File: config.mk
export PLATFORM = asap7
export DESIGN_NAME = nco_phase_gen
export DESIGN_NICKNAME = d
export VERILOG_FILES = /design/src/rtl/nco_pkg.sv /design/src/rtl/nco_sweep_ctrl.sv /design/src/rtl/nco_phase_gen.sv
export SDC_FILE = /design/constraint.sdc
export NUM_CORES = 1
export LEC_CHECK = 0
export ABC_AREA = 1
export BUFFER_PORTS_ARGS = -buffer_cell BUFx4_ASAP7_75t_R
export CORE_MARGIN = 1.5
export CORE_UTILIZATION = 60
export CORNER = WC
export DETAILED_ROUTE_END_ITERATION = 6
export GPL_TIMING_DRIVEN = 0
export PLACE_DENSITY_LB_ADDON = 0.1
export RECOVER_POWER = 50
export SLEW_MARGIN = 5
export SYNTH_ARGS = -nofsm -noshare
export SYNTH_HDL_FRONTEND = slang
export SYNTH_HIERARCHICAL = 1
export SYNTH_MINIMUM_KEEP_SIZE = 0
export SYNTH_SLANG_ARGS = --single-unit
File: constraint.sdc
# times in ps, capacitances in fF
create_clock -name Clock -period 2210 [get_ports Clock]
set_input_delay 221 -clock Clock [delete_from_list [all_inputs] [get_ports Clock]]
set_output_delay 221 -clock Clock [all_outputs]
set_load 0.5 [all_outputs]
File: src/rtl/nco_pkg.sv
// nco_pkg: shared sweep-state encoding and default widths for the NCO phase generator (rev 1.0).
`default_nettype none

package nco_pkg;

    localparam int ACC_W_DEF   = 32;
    localparam int THETA_W_DEF = 10;
    localparam int STEP_W      = 24;

    typedef enum logic [1:0] {
        SW_HOLD = 2'd0,
        SW_UP   = 2'd1,
        SW_DOWN = 2'd2
    } sweep_state_t;

endpackage

`default_nettype wire

File: src/rtl/nco_sweep_ctrl.sv
// nco_sweep_ctrl: triangular sweep FSM owning the phase increment, with pending-word load override (rev 1.0).
`default_nettype none

module nco_sweep_ctrl
    import nco_pkg::*;
#(
    parameter int ACC_W = ACC_W_DEF
) (
    input  logic               clk,
    input  logic               rst_n,
    input  logic               clk_en,
    input  logic               sweep_en,
    input  logic [STEP_W-1:0]  sweep_step,
    input  logic [ACC_W-1:0]   freq_min,
    input  logic [ACC_W-1:0]   freq_max,
    input  logic               load,
    input  logic [ACC_W-1:0]   load_word,
    output logic [ACC_W-1:0]   inc,
    output sweep_state_t       state
);

    // One extra bit so a step past either bound is seen rather than wrapped.
    logic [ACC_W:0] step_ext;
    logic [ACC_W:0] sum_up;
    logic [ACC_W:0] diff_dn;
    logic           hit_max;
    logic           hit_min;

    assign step_ext = {{(ACC_W + 1 - STEP_W){1'b0}}, sweep_step};
    assign sum_up   = {1'b0, inc} + step_ext;
    assign diff_dn  = {1'b0, inc} - step_ext;
    assign hit_max  = (sum_up >= {1'b0, freq_max});
    assign hit_min  = diff_dn[ACC_W] || (diff_dn[ACC_W-1:0] <= freq_min);

    always_ff @(posedge clk or negedge rst_n) begin
        if (!rst_n) begin
            inc   <= '0;
            state <= SW_HOLD;
        end else if (clk_en) begin
            if (load) begin
                inc <= load_word;
            end else begin
                case (state)
                    SW_HOLD: begin
                        if (sweep_en) state <= SW_UP;
                    end
                    SW_UP: begin
                        if (!sweep_en) begin
                            state <= SW_HOLD;
                        end else if (hit_max) begin
                            inc   <= freq_max;
                            state <= SW_DOWN;
                        end else begin
                            inc <= sum_up[ACC_W-1:0];
                        end
                    end
                    SW_DOWN: begin
                        if (!sweep_en) begin
                            state <= SW_HOLD;
                        end else if (hit_min) begin
                            inc   <= freq_min;
                            state <= SW_UP;
                        end else begin
                            inc <= diff_dn[ACC_W-1:0];
                        end
                    end
                    default: state <= SW_HOLD;
                endcase
            end
        end
    end

endmodule

`default_nettype wire

File: src/rtl/nco_phase_gen.sv
// nco_phase_gen: phase-accumulator NCO with tuning-word handshake, sync-at-wrap loading and sweep (rev 1.0).
`default_nettype none

module nco_phase_gen
    import nco_pkg::*;
#(
    parameter int ACC_W   = ACC_W_DEF,
    parameter int THETA_W = THETA_W_DEF
) (
    input  logic               Clock,
    input  logic               Reset,
    input  logic               ClkEn,
    input  logic [ACC_W-1:0]   FreqWord,
    input  logic               FreqValid,
    output logic               FreqReady,
    input  logic               SyncLoad,
    input  logic [THETA_W-1:0] PhaseOffset,
    input  logic               SweepEn,
    input  logic [STEP_W-1:0]  SweepStep,
    input  logic [ACC_W-1:0]   FreqMin,
    input  logic [ACC_W-1:0]   FreqMax,
    output logic [THETA_W-1:0] Theta,
    output logic               ThetaValid,
    output logic               Wrap
);

    logic [ACC_W-1:0] acc;
    logic [ACC_W-1:0] inc;
    logic [ACC_W-1:0] pending;
    logic             have_pending;
    logic             pending_sync;
    sweep_state_t     sweep_state;

    logic [ACC_W:0]   acc_sum;
    logic             carry;
    logic             handshake;
    logic             apply;
    logic             have_next;

    assign acc_sum   = {1'b0, acc} + {1'b0, inc};
    assign carry     = acc_sum[ACC_W];
    assign handshake = FreqValid && FreqReady;
    // A sync-mode word waits for the addition that carries out, so it lands on a phase wrap.
    assign apply     = ClkEn && have_pending && (!pending_sync || carry);
    assign have_next = handshake || (have_pending && !apply);

    nco_sweep_ctrl #(
        .ACC_W (ACC_W)
    ) u_sweep (
        .clk        (Clock),
        .rst_n      (Reset),
        .clk_en     (ClkEn),
        .sweep_en   (SweepEn),
        .sweep_step (SweepStep),
        .freq_min   (FreqMin),
        .freq_max   (FreqMax),
        .load       (apply),
        .load_word  (pending),
        .inc        (inc),
        .state      (sweep_state)
    );

    always_ff @(posedge Clock or negedge Reset) begin
        if (!Reset) begin
            acc          <= '0;
            pending      <= '0;
            have_pending <= 1'b0;
            pending_sync <= 1'b0;
            FreqReady    <= 1'b0;
            Theta        <= '0;
            ThetaValid   <= 1'b0;
            Wrap         <= 1'b0;
        end else begin
            if (ClkEn) acc <= acc_sum[ACC_W-1:0];
            if (handshake) begin
                pending      <= FreqWord;
                pending_sync <= SyncLoad;
            end
            have_pending <= have_next;
            FreqReady    <= !have_next;
            Theta        <= acc[ACC_W-1 -: THETA_W] + PhaseOffset;
            ThetaValid   <= ClkEn;
            Wrap         <= ClkEn && carry;
        end
    end

endmodule

`default_nettype wire

Yosys cells after proc, flatten, opt, wreduce, memory -nomap -nowiden
Index checks and enable logic that the tools add are counted.
Word-level totals
  flip-flop bits (word level): 113
  input port bits: 136
  output and inout bits: 13
  word-level logic and storage cells: 51
Cells by class
  add/subtract/negate cells: 4
  order comparisons: 2
  equality and inequality tests: 7
  muxes and demuxes: 12
  bitwise gates (word level): 1
  reductions and logical operators: 15
Operators by type and width (count)
  $mux 32: 5
  $pmux 32 s2: 1
  $add 32x24->33: 1
  $add 32x32->33: 1
  $ge 33x32->1: 1
  $sub 32x24->33: 1
  $le 32x32->1: 1
  $add 10x10->10: 1
  $mux 2: 5
  $ne 3x2->1 const B: 2
  $ne 3x3->1 const B: 2
  $pmux 2 s3: 1
  $logic_and 1x1->1: 5
  $reduce_and 5->1: 1
  $reduce_and 4->1: 1
  $logic_not 1->1: 3
  $logic_or 1x1->1: 3
  $reduce_bool 3->1: 1
  $eq 2x1->1 const B: 1
  $eq 2x2->1 const B: 1
  $logic_not 2->1: 1
  $ne 2x2->1 const B: 1
  $not 1->1: 1

Longest topological paths before layout
Gate-level depths: netlist of the first run.
  word-level depth: 7
  mapped depth: 26

Modules after synthesis
The synthesis of the first run kept the hierarchy.
By module, submodules not included
  nco_sweep_ctrl: instances 1, cells an instance 1695, area an instance 175.077 µm², sequential area each 12.889 µm²
  nco_phase_gen: instances 1, cells an instance 713, area an instance 89.725 µm², sequential area each 29.947 µm²

Least setup slack after synthesis of the first run
Ideal clock, no wire load.
  path kind: input -> register
  start point: in SweepStep[0]
  end point: reg u_sweep.inc[23]
  setup time: 37.6 ps
  arrival time: 943.3 ps
  data required time: 2172.4 ps
  setup slack: 1229.1 ps
  stages: 23
  buffers on the path: 1
  path through: AND2x2 -> INVx1 -> FAx1 -> INVx1 -> NAND2x1 -> AOI21x1 -> NAND3x1 -> AOI21x1 -> NOR3x2 -> NAND2x1 -> OAI21x1 -> AOI21x1 -> NOR2x1 -> NAND2x2 -> NOR2x2 -> NAND2x2 -> OAI21x1 -> AOI21x1 -> BUFx6f -> OAI21x1 -> NAND2x1 -> AOI21x1 -> OAI21x1
On the way
  word-level cells in the longest chain between the ends: 7
RTL lines
  from (decl): line nco_phase_gen.sv:19  | input logic [STEP_W-1:0] SweepStep,
  $sub 32x24->33: line nco_sweep_ctrl.sv:31  | assign diff_dn = {1'b0, inc} - step_ext;
  $le 32x32->1: line nco_sweep_ctrl.sv:33  | assign hit_min = diff_dn[ACC_W] || (diff_dn[ACC_W-1:0] <= freq_min);
  $logic_or 1x1->1: line nco_sweep_ctrl.sv:33
  $mux 32: line nco_sweep_ctrl.sv:60  | end else if (hit_min) begin
  $mux 32: line nco_sweep_ctrl.sv:58  | if (!sweep_en) begin
  $pmux 32 s2 (*): line nco_sweep_ctrl.sv:43  | case (state)
  $mux 32 (*): line nco_sweep_ctrl.sv:40  | if (load) begin
  to (signal assigned): line nco_sweep_ctrl.sv:41  | inc <= load_word;
  to (signal assigned): line nco_sweep_ctrl.sv:61  | inc <= freq_min;
  to (signal assigned): line nco_sweep_ctrl.sv:64  | inc <= diff_dn[ACC_W-1:0];
  to (decl): line nco_sweep_ctrl.sv:18  | output logic [ACC_W-1:0] inc,
Every way passes the cells marked *; elsewhere a longest branch is shown, timed or not. The select of a mux whose other input is x is not followed.
A chain may end at the register's enable or synchronous reset.

Worst setup path in the final report of the first run
  start point: reg u_sweep.inc[1]
  end point: reg u_sweep.inc[23]
On the way
  word-level cells in the longest chain between the ends: 7
RTL lines
  from (signal assigned): line nco_sweep_ctrl.sv:41
  from (signal assigned): line nco_sweep_ctrl.sv:51  | inc <= freq_max;
  from (signal assigned): line nco_sweep_ctrl.sv:54  | inc <= sum_up[ACC_W-1:0];
  $sub 32x24->33: line nco_sweep_ctrl.sv:31
  $le 32x32->1: line nco_sweep_ctrl.sv:33
  $logic_or 1x1->1: line nco_sweep_ctrl.sv:33
  $mux 32: line nco_sweep_ctrl.sv:60
  $mux 32: line nco_sweep_ctrl.sv:58
  $pmux 32 s2: line nco_sweep_ctrl.sv:43
  $mux 32: line nco_sweep_ctrl.sv:40
Several ways; a longest one is shown, not always the timed one. The select of a mux whose other input is x is not followed.

==> impl_results.md, run 1 <==
* Share of layout cells above drive strength 1 at between 20% and 30%
* Worst-path cell chain: INVx1 > FAx1 > INVx1 > NAND2x1 > AOI21x1 > NAND3x1 > AOI21x1 > NOR3x2 > NAND2x1 > OAI21x1 > AOI21x1 > NOR2x1 > NAND2x2 > NOR2x2 > NAND2x2 > OAI21x1 > AOI21x1 > BUFx6f > OAI21x1 > NAND2x1 > AOI21x1 > OAI21x1
* Async set-reset flop share out of synthesis at 100%
* CTS Hold Buffers Added at 0
* Gr usage total at 13.7%
* First-pass DRT Iterations at 4
* VDD IR-drop max at between 0.001 and 0.0015 V
* Worst endpoint data arrival time at 1153 ps
* Setup TNS at 0 ps
* Highest cell delay on the worst timing path at approximately 110 ps
* Worst Setup Path Type: reg -> reg
* Clk sink count at 113
* Crit path time final at around 1100 ps
* Hold Path Class: reg -> reg
* Hold slack at between 90 and 100 ps
* Syn Area/Cell at between 0.1 and 0.15 µm²
* Synth warnings at 33
* GRT overflow at 0
* Outcome: complete, no violations
* Final Hold Fails at 0
* Switching power share of the total at between 50% and 60%
* Final instance area at 294 µm²
* Most frequent CP cell: AOI21x1
* DP Area at around 290 µm²
* # nets final at 2,828
* Post-CTS Setup Repair Bufs at 0
* Fill cells at about 2.6k
* Clock tree from TritonCTS: built
* XOR/XNOR share of the synthesized area at around 10%
* Core area at ~440 µm²
* Slew @ Worst Pin at between 200 and 300 ps
* Root buffer cell: BUFx4
* Largest net degree at the start of global routing at 42
* Tcrit/Tclk final at between 40% and 50%
* Adder-Cell Fraction of Synth Area at roughly 2.4%
* Max Slew Vio Count at 0
* Sequential-to-total area share from yosys stat at around 16%
* Power Density at ~3000 nW/µm²
* Reg power frac at between 10% and 20%
* Via count at about 21k
* Setup violators final at 0
* Int Pwr at approximately 400 µW
* Vias in the first global route at about 19k
* Mean routed wirelength per cell at ~2.3 µm
* Clock power share at 6.3%
* CTS Buf Count at 17
* CP max FO at 10
* Fin Clk Skew at approximately 8 ps
* Total power at between 800 and 900 µW
* Rel. slew slack at about an eighth
* DP Cell Count at between 2k and 3k
* IO buf count at ~150
* Compound-Gate Fraction of Synth Area at 30.3%
* H-tree lvl count at 4
* Routed M4 length at 702 µm
* Yosys cell types at 40
* Post-DRT Antenna Nets at 0
* Die width at between 20 and 25 µm
* Post-Layout Cell Count at between 2k and 3k
* DIE AREA at between 500 and 600 µm²
* Cell Rows at between 70 and 80
* Antenna diodes at 0
* Placed wire-length estimate at approximately 6000 µm
* Post-cts sizing count at 0
* CP max stage cell: DFFASRHQNx1
* FF+latch count, synth at 113
* Worst-Skew Late Latency at 126 ps
* Crit. End Element: flip-flop
* Worst EP required at between 2000 and 2500 ps
* Simple-gate share of the synthesized area at 31.8%
* Layout area overhead at 11.1%
* Syn Std Cell Area at between 200 and 300 µm²
* Clock slew at reported path FFs at 22 ps
* Post-Route WL at around 6600 µm
* # IOs at 149
* RSZ-0062 raised after global routing: no
* Syn Inst Count at 2,408
* Logic pwr share at about 82%
* Leak pwr at between 2 and 3 µW
* Max-cap violations at 0
* Worst setup SP type: flip-flop
* DRC Markers at 0
* WL M2 at 2330 µm
* Global-route wire length before repair at 10,100 µm
* Vias per cell at 7.27
* M3 routed WL at roughly 3200 µm
* Gpl congestion at approximately 0.67
* 1st-iter DRT viols at between 200 and 250
* Die Height at between 20 and 25 µm
* Top_reg_cell synth: DFFASRHQNx1
* Starting Density at 60.8%
* Max Fclk at approximately 940 MHz
* P_sw at roughly 460 µW
* Clock Path Buffers at 2
* Largest family of logic cells by synthesized area: simple AND/OR/NAND/NOR gates
==> path summary, 6_finish.rpt <==
check	end	startpoint	depth (start not counted)	slack, ps
setup / recovery	u_sweep/inc[23]	u_sweep/inc[1]	22	1148
min in group asynchronous	acc[3]	Reset	1	149
setup reg to reg	u_sweep/inc[23]	u_sweep/inc[1]	22	1148
max in group asynchronous	Theta[5]	Reset	2	1813
hold / removal	have_pending	have_pending	1	92
hold reg to reg	have_pending	have_pending	1	92
==> stage by stage <==
stage	utilization, %	setup WS (ps)
after floorplan	-	1229
final	67.6	1148
after global placement	66.4	1066
after global routing	67.6	1102
after detailed placement	66.5	1058
after CTS	67.7	1150
==> cells by family after synthesis <==
family / after synthesis
AO/OA/AOI/OAI: 712
XOR/XNOR: 165
adder cells (fa/ha/maj): 45
buffers and inverters: 496
flip-flops: 113
other: 2
AND/OR/NAND/NOR: 875
==> cell type report <==
class | instances | area [µm²] | area share, %
tap | 154 | 4.49 | 1.53
timing repair buffer | 148 | 15.0 | 5.10
tie | 113 | 4.94 | 1.68
inverter | 433 | 19.2 | 6.54
sequential | 113 | 42.8 | 14.6
multi-input combinational | 1797 | 197 | 67.0
clock inverter | 10 | 0.904 | 0.307
clock buffer | 22 | 4.20 | 1.43
buffer | 63 | 5.41 | 1.84
==> critical path: cells and delay by family (launching register included) <==
family,cells,cell delay [ps]
buffers and inverters,3,204
adder cells (fa/ha/maj),1,66
AND/OR/NAND/NOR,9,302
AO/OA/AOI/OAI,9,333
flip-flops,1,113
==> flip-flops by register name, indices dropped and copies added (netlist names) <==
signal         count
Theta             10
pending_sync       1
u_sweep/state      2
Wrap               1
u_sweep/inc       32
pending           32
have_pending       1
FreqReady          1
ThetaValid         1
acc               32
==> cell usage in the layout (no fill, tap or decap), types with 11 or more instances in the layout <==
cell type and instances:
AND2x2 91, AND3x1 45, AO21x1 99, AOI21x1 293
BUFx10 18, BUFx2 45, BUFx3 13, BUFx4 146
DFFASRHQNx1 113, INVx1 416, INVx2 14, MAJx2 39
NAND2x1 367, NAND2x2 22, NAND3x1 50, NOR2x1 248
NOR2x2 13, NOR3x1 14, OA21x2 20, OAI21x1 284
OR2x2 11, TIEHIx1 113, XNOR2x2 37, XOR2x2 126
==> cell usage after synthesis, drive strengths merged (15+ instances only) <==
cell type	count	area, µm²
INV	433	19.2
NAND2	389	35.3
AOI21	293	34.2
OAI21	284	33.1
NOR2	261	23.6
XOR2	128	20.6
DFFASRHQN	113	42.8
AO21	99	8.66
AND2	92	8.11
BUF	63	5.41
NAND3	52	8.60
AND3	46	4.14
MAJ	39	5.12
XNOR2	37	5.93
OA21	20	2.04
NOR3	15	2.54
==> power groups by stage <==
stage	registers [µW]	logic (µW)	clock network, µW
after floorplan	99.6	613	0
after global placement	101	696	0
after detailed placement	102	705	0
after CTS	101	707	54.8
after global routing	102	741	56.5
final	101	710	54.3
==> metal layers <==
layer | track usage, % | vias up
M1 | - | 8055
M2 | 31.0 | 11400
M3 | 28.2 | 1159
M4 | 2.87 | 166
M5 | 4.33 | 2
M6 | 0 | 0
M7 | 0 | -
(Power assumes the default switching activity.)
==> run 2, diff against run 1 <==
--- a/config.mk
+++ b/config.mk
@@ -5,7 +5,7 @@
 export SDC_FILE = /design/constraint.sdc
 export NUM_CORES = 1
 export LEC_CHECK = 0
-export ABC_AREA = 1
+export ABC_AREA = 0
 export BUFFER_PORTS_ARGS = -buffer_cell BUFx4_ASAP7_75t_R
 export CORE_MARGIN = 1.5
 export CORE_UTILIZATION = 60
==> constraint.sdc (replaced) <==
# times in ps, capacitances in fF
create_clock -name Clock -period 1030 [get_ports Clock]
set_input_delay 103 -clock Clock [delete_from_list [all_inputs] [get_ports Clock]]
set_output_delay 103 -clock Clock [all_outputs]
set_load 0.5 [all_outputs]
==> run 2 against run 1 <==
The run now ends with slew limit, setup timing unresolved. Largest cell class unchanged. Critical endpoint is now u_sweep/inc[22]. Clock skew increased by 5.1 ps. Wire length increased by 0.38%. Via count decreased by 3.5%. Register-to-register slack got worse by 1200 ps.
==> impl_results.md, run 2 <==
* Highest cell delay on the worst timing path at ~110 ps
* Vias per cell at about 8.3
* Gpl congestion at 0.655
* WL M2 at between 2000 and 2500 µm
* GRT overflow at 0
* Failing checks: slew limit, setup timing
* Worst-path cell chain: NAND2x1 > FAx1 > MAJx2 > OA211x2 > OR4x1 > OA211x2 > OA211x2 > XNOR2x1 > AO22x1 > OR5x1 > OR2x2 > OA33x2 > OA211x2 > BUFx6f > BUFx12f > BUFx12f > AO22x2 > OR3x1 > AOI221x1
* Power Density at ~7000 nW/µm²
* Root buffer cell: BUFx4
* Clk sink count at roughly 110
* Placed wire-length estimate at ~5400 µm
* Clock Path Buffers at 2
* Largest family of logic cells by synthesized area: simple AND/OR/NAND/NOR gates
* Compound-Gate Fraction of Synth Area at 26.4%
* Die width at about 23 µm
* Largest net degree at the start of global routing at 50
* Top cells by area, synth: DFFASRHQNx1 18%, XNOR2x2 11%, AND2x2 5.4%
* Async set-reset flop share out of synthesis at 100%
* Vias in the first global route at about 18k
* Crit. End Element: flip-flop
* Tcrit/Tclk final at 104%
* Via count at between 20k and 25k
* 1st-iter DRT viols at 499
* Setup violators final at 32
* Hold slack at between 15 and 20 ps
* # nets final at approximately 2.4k
* Worst setup SP type: flip-flop
* Core area at 391 µm²
* DP Area at approximately 260 µm²
* Reg-to-reg startpoint: u_sweep/inc[0]
* H-tree lvl count at 4
* FF-to-FF path depth at 19
* Final core occ at between 60 and 70%
* Mean routed wirelength per cell at 2.74 µm
* Adder-Cell Fraction of Synth Area at under 10%
* Worst endpoint data arrival time at around 1200 ps
* Post-DRT Antenna Nets at 0
* Syn Area/Cell at around 0.12 µm²
* XOR/XNOR share of the synthesized area at ~14%
* Post-Layout Cell Count at roughly 2.4k
* Post-Route WL at about 6600 µm
* Max-cap violations at 0
* Slew @ Worst Pin at 379 ps
* CTS Buf Count at 17
* Top_reg_cell synth: DFFASRHQNx1
* Layout area overhead at 13.9%
* Place WS at -155 ps
* VDD IR-drop max at 0.00203 V
* Sequential-to-total area share from yosys stat at 18.1%
* Final instance area at approximately 270 µm²
* FF+latch count, synth at roughly 110
* Most frequent cells in the layout: 170 x INVx1, 159 x XNOR2x2, 150 x BUFx2
* Flop2flop setup slack at -46 ps
* Commonest non-fill, non-tap cell in the layout: INVx1
* Hold Path Class: in -> reg
* DIE AREA at 522 µm²
* Max Fclk at 929 MHz
* DRC Markers at 0
* Yosys top cell area share at 18.1%
* Syn Std Cell Area at around 240 µm²
* Die Height at 22.9 µm
* Rel. slew slack at -18.3%
* Clock tree from TritonCTS: built
* Final Hold Fails at 0
* DP Cell Count at between 2k and 2.5k
* Starting Density at roughly three fifths
* Worst-Skew Late Latency at ~140 ps
* Yosys cell types at 46
* Worst R2R End: u_sweep/inc[22]
* Critical Path Start: u_sweep/inc[0]
* Simple-gate share of the synthesized area at between 20 and 30%
* Global-route wire length before repair at roughly 10000 µm
* Antenna diodes at 0
* Leak pwr at 2.82 µW
* RSZ-0062 raised after global routing: yes
* Clock slew at reported path FFs at 23 ps
* Worst EP required at about 1100 ps
* CP max stage cell: DFFASRHQNx1
* Routed M4 length at between 700 and 800 µm
* PnR worst setup slack at -46.2 ps
* Share of layout cells above drive strength 1 at approximately 48%
* Commonest cells in the netlist: 180 x INVx1, 159 x XNOR2x2, 145 x AND2x2, 131 x AO21x1, 120 x NAND2x1
* Fin Clk Skew at between 10 and 15 ps
* Gr usage total at 14.9%
* Max Slew Vio Count at 69
* First-pass DRT Iterations at 4
* Leading area contributor after synthesis: DFFASRHQNx1
* Synth warnings at 33
* Biggest regs: acc: 32 flops, pending: 32 flops, u_sweep/inc: 32 flops
* IO buf count at between 100 and 150
* Crit path time final at 1076 ps
* Top-count cell post-synth: INVx1
* Critical Path Sink: u_sweep/inc[22]
* Worst Setup Path Type: reg -> reg
* CP max FO at 6
* Cell Rows at 73
* Most frequent CP cell: OA211x2
* Syn Inst Count at between 1.5k and 2k
* M3 routed WL at 3330 µm
* # IOs at between 100 and 150
* Outcome: complete, but fails checks
==> run 2: cell count changes in the layout (fill, tap and decap cells not counted), sizes merged, moves of 87 or more <==
cell,delta
AOI21,-270
NAND2,-269
OAI21,-249
INV,-248
NOR2,-227
XNOR2,+125
BUF,+111
OR3,+102
XOR2,-91
OA211,+87
==> run 2: cell families (layout without fill, tap and decap cells) <==
| group | count (synthesis) | after routing |
|---|---|---|
| buffers and inverters | 329 | 539 |
| flip-flops | 113 | 113 |
| AO/OA/AOI/OAI | 517 | 517 |
| AND/OR/NAND/NOR | 715 | 715 |
| XOR/XNOR | 199 | 199 |
| adder cells (fa/ha/maj) | 79 | 79 |
| other | 2 | 113 |
==> run 2: worst max-delay path: cells and delay by family (launching register included) <==
kind                       cells  cell delay [ps]
AOI/OAI and AO/OA              8              418
and+or+nand+nor                5              274
DFF                            1              107
adders and majority gates      2               98
buffers and inverters          3               97
xor gates and xnor gates       1               38
==> run 2: worst min-delay path by stage <==
stage	start	endpoint	slack, ps	depth (start not counted)
final	PhaseOffset[1]	Theta[1]	19	3
after global placement	have_pending	have_pending	87	1
after global routing	PhaseOffset[0]	Theta[0]	6	2
after floorplan	Reset	FreqReady	75	0
after CTS	FreqWord[15]	pending[15]	2	2
after detailed placement	have_pending	have_pending	89	1
==> run 2: final cells by class <==
type / count / area, µm²
multi-input cells: 1510 / 174
fillers: 2217 / 121
inverters: 184 / 8.28
clock inverters: 11 / 0.962
plain buffers: 121 / 10.9
well taps: 146 / 4.26
repair buffers: 202 / 19.6
clock buffers: 21 / 3.99
tie cells: 113 / 4.94
flip-flops and latches: 113 / 42.8
==> run 2: repair_timing <==
item | in CTS | in global routing
cloned | 4 | 0
setup buffers | 27 | 31
endpoints found under the setup margin | 34 | 33
endpoints found under the hold margin | 24 | 3
resized for setup | 54 | 20
pin swaps | 52 | 40
hold buffers | 4 | 3
==> run 2: layer usage <==
layer  track usage [%]  vias up  part of all wire, %
M3                31.2     1528                   50
M5                4.59        2                  4.3
M1                   -     7365                    -
M6                   0        2                    0
M2                32.1    10900                   34
M7               0.139        -                0.090
M4                4.18      201                   12
==> run 2: power breakdown <==
group          leakage, µW  switching (µW)  internal (µW)
registers            0.280            37.8            188
logic                 2.45             732            799
clock network       0.0969            49.8           67.4
==> run 2: through the flow <==
step / total power [µW] / TNS (ps)
after floorplan: 1530 / -1513
after global placement: 1700 / -4189
after detailed placement: 1720 / -4376
after CTS: 1840 / -1151
after global routing: 1930 / -1494
final: 1880 / -1065
==> run 3, diff against run 2 <==
--- a/config.mk
+++ b/config.mk
@@ -5,15 +5,18 @@
 export SDC_FILE = /design/constraint.sdc
 export NUM_CORES = 1
 export LEC_CHECK = 0
-export ABC_AREA = 0
+export ABC_AREA = 1
 export BUFFER_PORTS_ARGS = -buffer_cell BUFx4_ASAP7_75t_R
+export CELL_PAD_IN_SITES_DETAIL_PLACEMENT = 0
+export CELL_PAD_IN_SITES_GLOBAL_PLACEMENT = 1
 export CORE_MARGIN = 1.5
-export CORE_UTILIZATION = 60
+export CORE_UTILIZATION = 48
 export CORNER = WC
 export DETAILED_ROUTE_END_ITERATION = 6
 export GPL_TIMING_DRIVEN = 0
 export PLACE_DENSITY_LB_ADDON = 0.1
 export RECOVER_POWER = 50
+export SETUP_SLACK_MARGIN = 50.0
 export SLEW_MARGIN = 5
 export SYNTH_ARGS = -nofsm -noshare
 export SYNTH_HDL_FRONTEND = slang
==> run 3 against run 2 <==
Total power up 3.7%. Wire length rose by 6.9%. Hold slack worse by 2.7 ps. Largest power group unchanged. The flow finishes with violations (slew limit). Sequential power decreased by 4%. First-iteration DRC count is 65% lower. Non-clock buffer count shrank 50. Critical endpoint is now u_sweep/inc[8]. Register-to-register slack better by 120 ps. Clock power rose by 32%.
==> impl_results.md, run 3 (synthesis results as in run 1) <==
* Outcome: complete, but fails checks
* Failing checks: slew limit
* CP max FO at 10
* Post-Route WL at slightly above 7000 µm
* Via count at 20.9k
* Max Fclk at 1050 MHz
* Slew @ Worst Pin at 320 ps
* Most frequent CP cell: NAND2x2
* Post-DRT Antenna Nets at 0
* Largest net degree at the start of global routing at 44
* Setup violators final at 0
* Total power at approximately 2000 µW
* Clock Path Buffers at 2
* Vias in the first global route at 18.9k
* Cell Rows at 86
* Worst endpoint data arrival time at 1030 ps
* Clock tree from TritonCTS: built
* Max Slew Vio Count at 3
* IO buf count at around 150
* Crit. End Element: flip-flop
* Die width at about 26 µm
* Clk sink count at roughly 110
* Starting Density at 48.7%
* Worst path bufs/invs at 7
* Rel. slew slack at -0.0261%
* Tcrit/Tclk final at between 90 and 100%
* Placed wire-length estimate at between 6000 and 7000 µm
* Hold slack at 16.7 ps
* Worst EP required at 1106 ps
* PnR worst setup slack at approximately 76 ps
* H-tree lvl count at 4
* Worst-Skew Late Latency at about 120 ps
* Clock slew at reported path FFs at ~18 ps
* Vias per cell at between 7 and 8
* Most frequent cells in the layout: 406 x INVx1, 363 x NAND2x1, 293 x AOI21x1
* Mean routed wirelength per cell at around 2.4 µm
* Final Hold Fails at 0
* Worst Setup Path Type: reg -> reg
* Leak pwr at between 3 and 4 µW
* WL M2 at roughly 2700 µm
* Layout area overhead at 14.5%
* VDD IR-drop max at 0.00166 V
* 1st-iter DRT viols at around 180
* First-pass DRT Iterations at 4
* Gpl congestion at 0.619
* DP Cell Count at about 2.8k
* # nets final at between 2k and 3k
* CP max stage cell: DFFASRHQNx1
* Max-cap violations at 0
* Place WS at -42.2 ps
* DRC Markers at 0
* Routed M4 length at around 540 µm
* Root buffer cell: BUFx8
* Core area at 544 µm²
* Global-route wire length before repair at 10,500 µm
* Fin Clk Skew at about 10 ps
* M3 routed WL at 3570 µm
* # IOs at 149
* Highest cell delay on the worst timing path at ~120 ps
* Share of layout cells above drive strength 1 at 25.7%
* Hold Path Class: in -> reg
* Biggest regs: acc: 32 flops, pending: 32 flops, u_sweep/inc: 32 flops
* Post-Layout Cell Count at about 2.9k
* Commonest non-fill, non-tap cell in the layout: INVx1
* CTS Buf Count at 17
* Power Density at roughly 6400 nW/µm²
* Worst-path cell chain: INVx1 > NAND2x1 > INVx1 > FAx1 > NOR2x1 > OA21x2 > NAND2x2 > NAND2x2 > NAND2x2 > NAND2x2 > NAND2x2 > AND2x4 > AOI21x1 > BUFx2 > NOR2x1 > INVx1 > OA21x2 > BUFx2 > INVx1 > BUFx2 > NAND2x1 > OAI21x1
* Worst setup SP type: flip-flop
* RSZ-0062 raised after global routing: no
* Crit path time final at between 900 and 1000 ps
* DIE AREA at 702 µm²
* Crit-path leading delay family: buffers and inverters
* Die Height at 26.5 µm
* Gr usage total at between 10% and 20%
* Antenna diodes at 0
* GRT overflow at 0
## run 3: cell count changes in the layout (fill, tap and decap cells not counted), moves of 102 or more
cell	before	now
NAND2x1	105	363
XNOR2x2	159	37
OR3x1	107	5
AOI21x1	23	293
INVx1	170	406
OAI21x1	35	284
NOR2x1	34	243
## run 3: power by group
part           leakage [µW]  total [µW]  switching (µW)  internal [µW]
Sequential            0.265         216            37.9            177
Combinational          2.65        1580             931            642
Clock                 0.145         155            56.2           98.2
Total                  3.06        1950            1030            918
## run 3: final cells by class
class | instances | area, µm²
clock inverters | 13 | 1.46
flip-flops and latches | 113 | 42.8
clock buffers | 19 | 5.69
tie cells | 113 | 4.94
repair buffers | 210 | 20.2
fillers | 3194 | 241
inverters | 433 | 19.4
multi-input cells | 1797 | 198
plain buffers | 63 | 5.83
well taps | 172 | 5.02
## run 3: what timing repair did
| item | 4_1_cts | 5_1_grt |
|---|---|---|
| setup endpoints to repair | 34 | 34 |
| pin swaps | 12 | 29 |
| setup buffers | 24 | 34 |
| hold buffers | 1 | 0 |
| hold endpoints to repair | 4 | 0 |
| resized for setup | 15 | 30 |
| cloned | 1 | 2 |
## run 3: path summary, 6_finish.rpt
kind                                 from        endpoint  slack (ps)  cells past startpoint
max                        u_sweep/inc[0]  u_sweep/inc[8]          76                     22
min                                 ClkEn      ThetaValid          17                      1
max reg2reg                u_sweep/inc[0]  u_sweep/inc[8]          76                     22
min reg2reg                  have_pending    have_pending          93                      1
max in group asynchronous           Reset     pending[27]         729                      3
min in group asynchronous           Reset          acc[5]          46                      2
## run 3: per-stage QoR
stage,instance area (µm²),util (%),setup TNS (ps)
after floorplan,270,-,0
after global placement,290,53.2,-648
after detailed placement,290,53.4,-918
after CTS,300,55.2,0
after global routing,303,55.7,0
final,303,55.7,0
## run 3: worst register-to-register path, delay by kind of cell (launching register included)
kind                       cells  stage delay [ps]
buffers and inverters          7              327
and+or+nand+nor               10              281
AOI/OAI and AO/OA              4              123
DFF                            1              119
adders and majority gates      1               66
## run 3: metal layers
metal | part of all wire [%] | track usage [%]
M2 | 38 | 28.1
M3 | 50 | 25.4
M4 | 7.6 | 1.79
M5 | 3.6 | 2.97
M6 | 0 | 0
M7 | 0 | 0
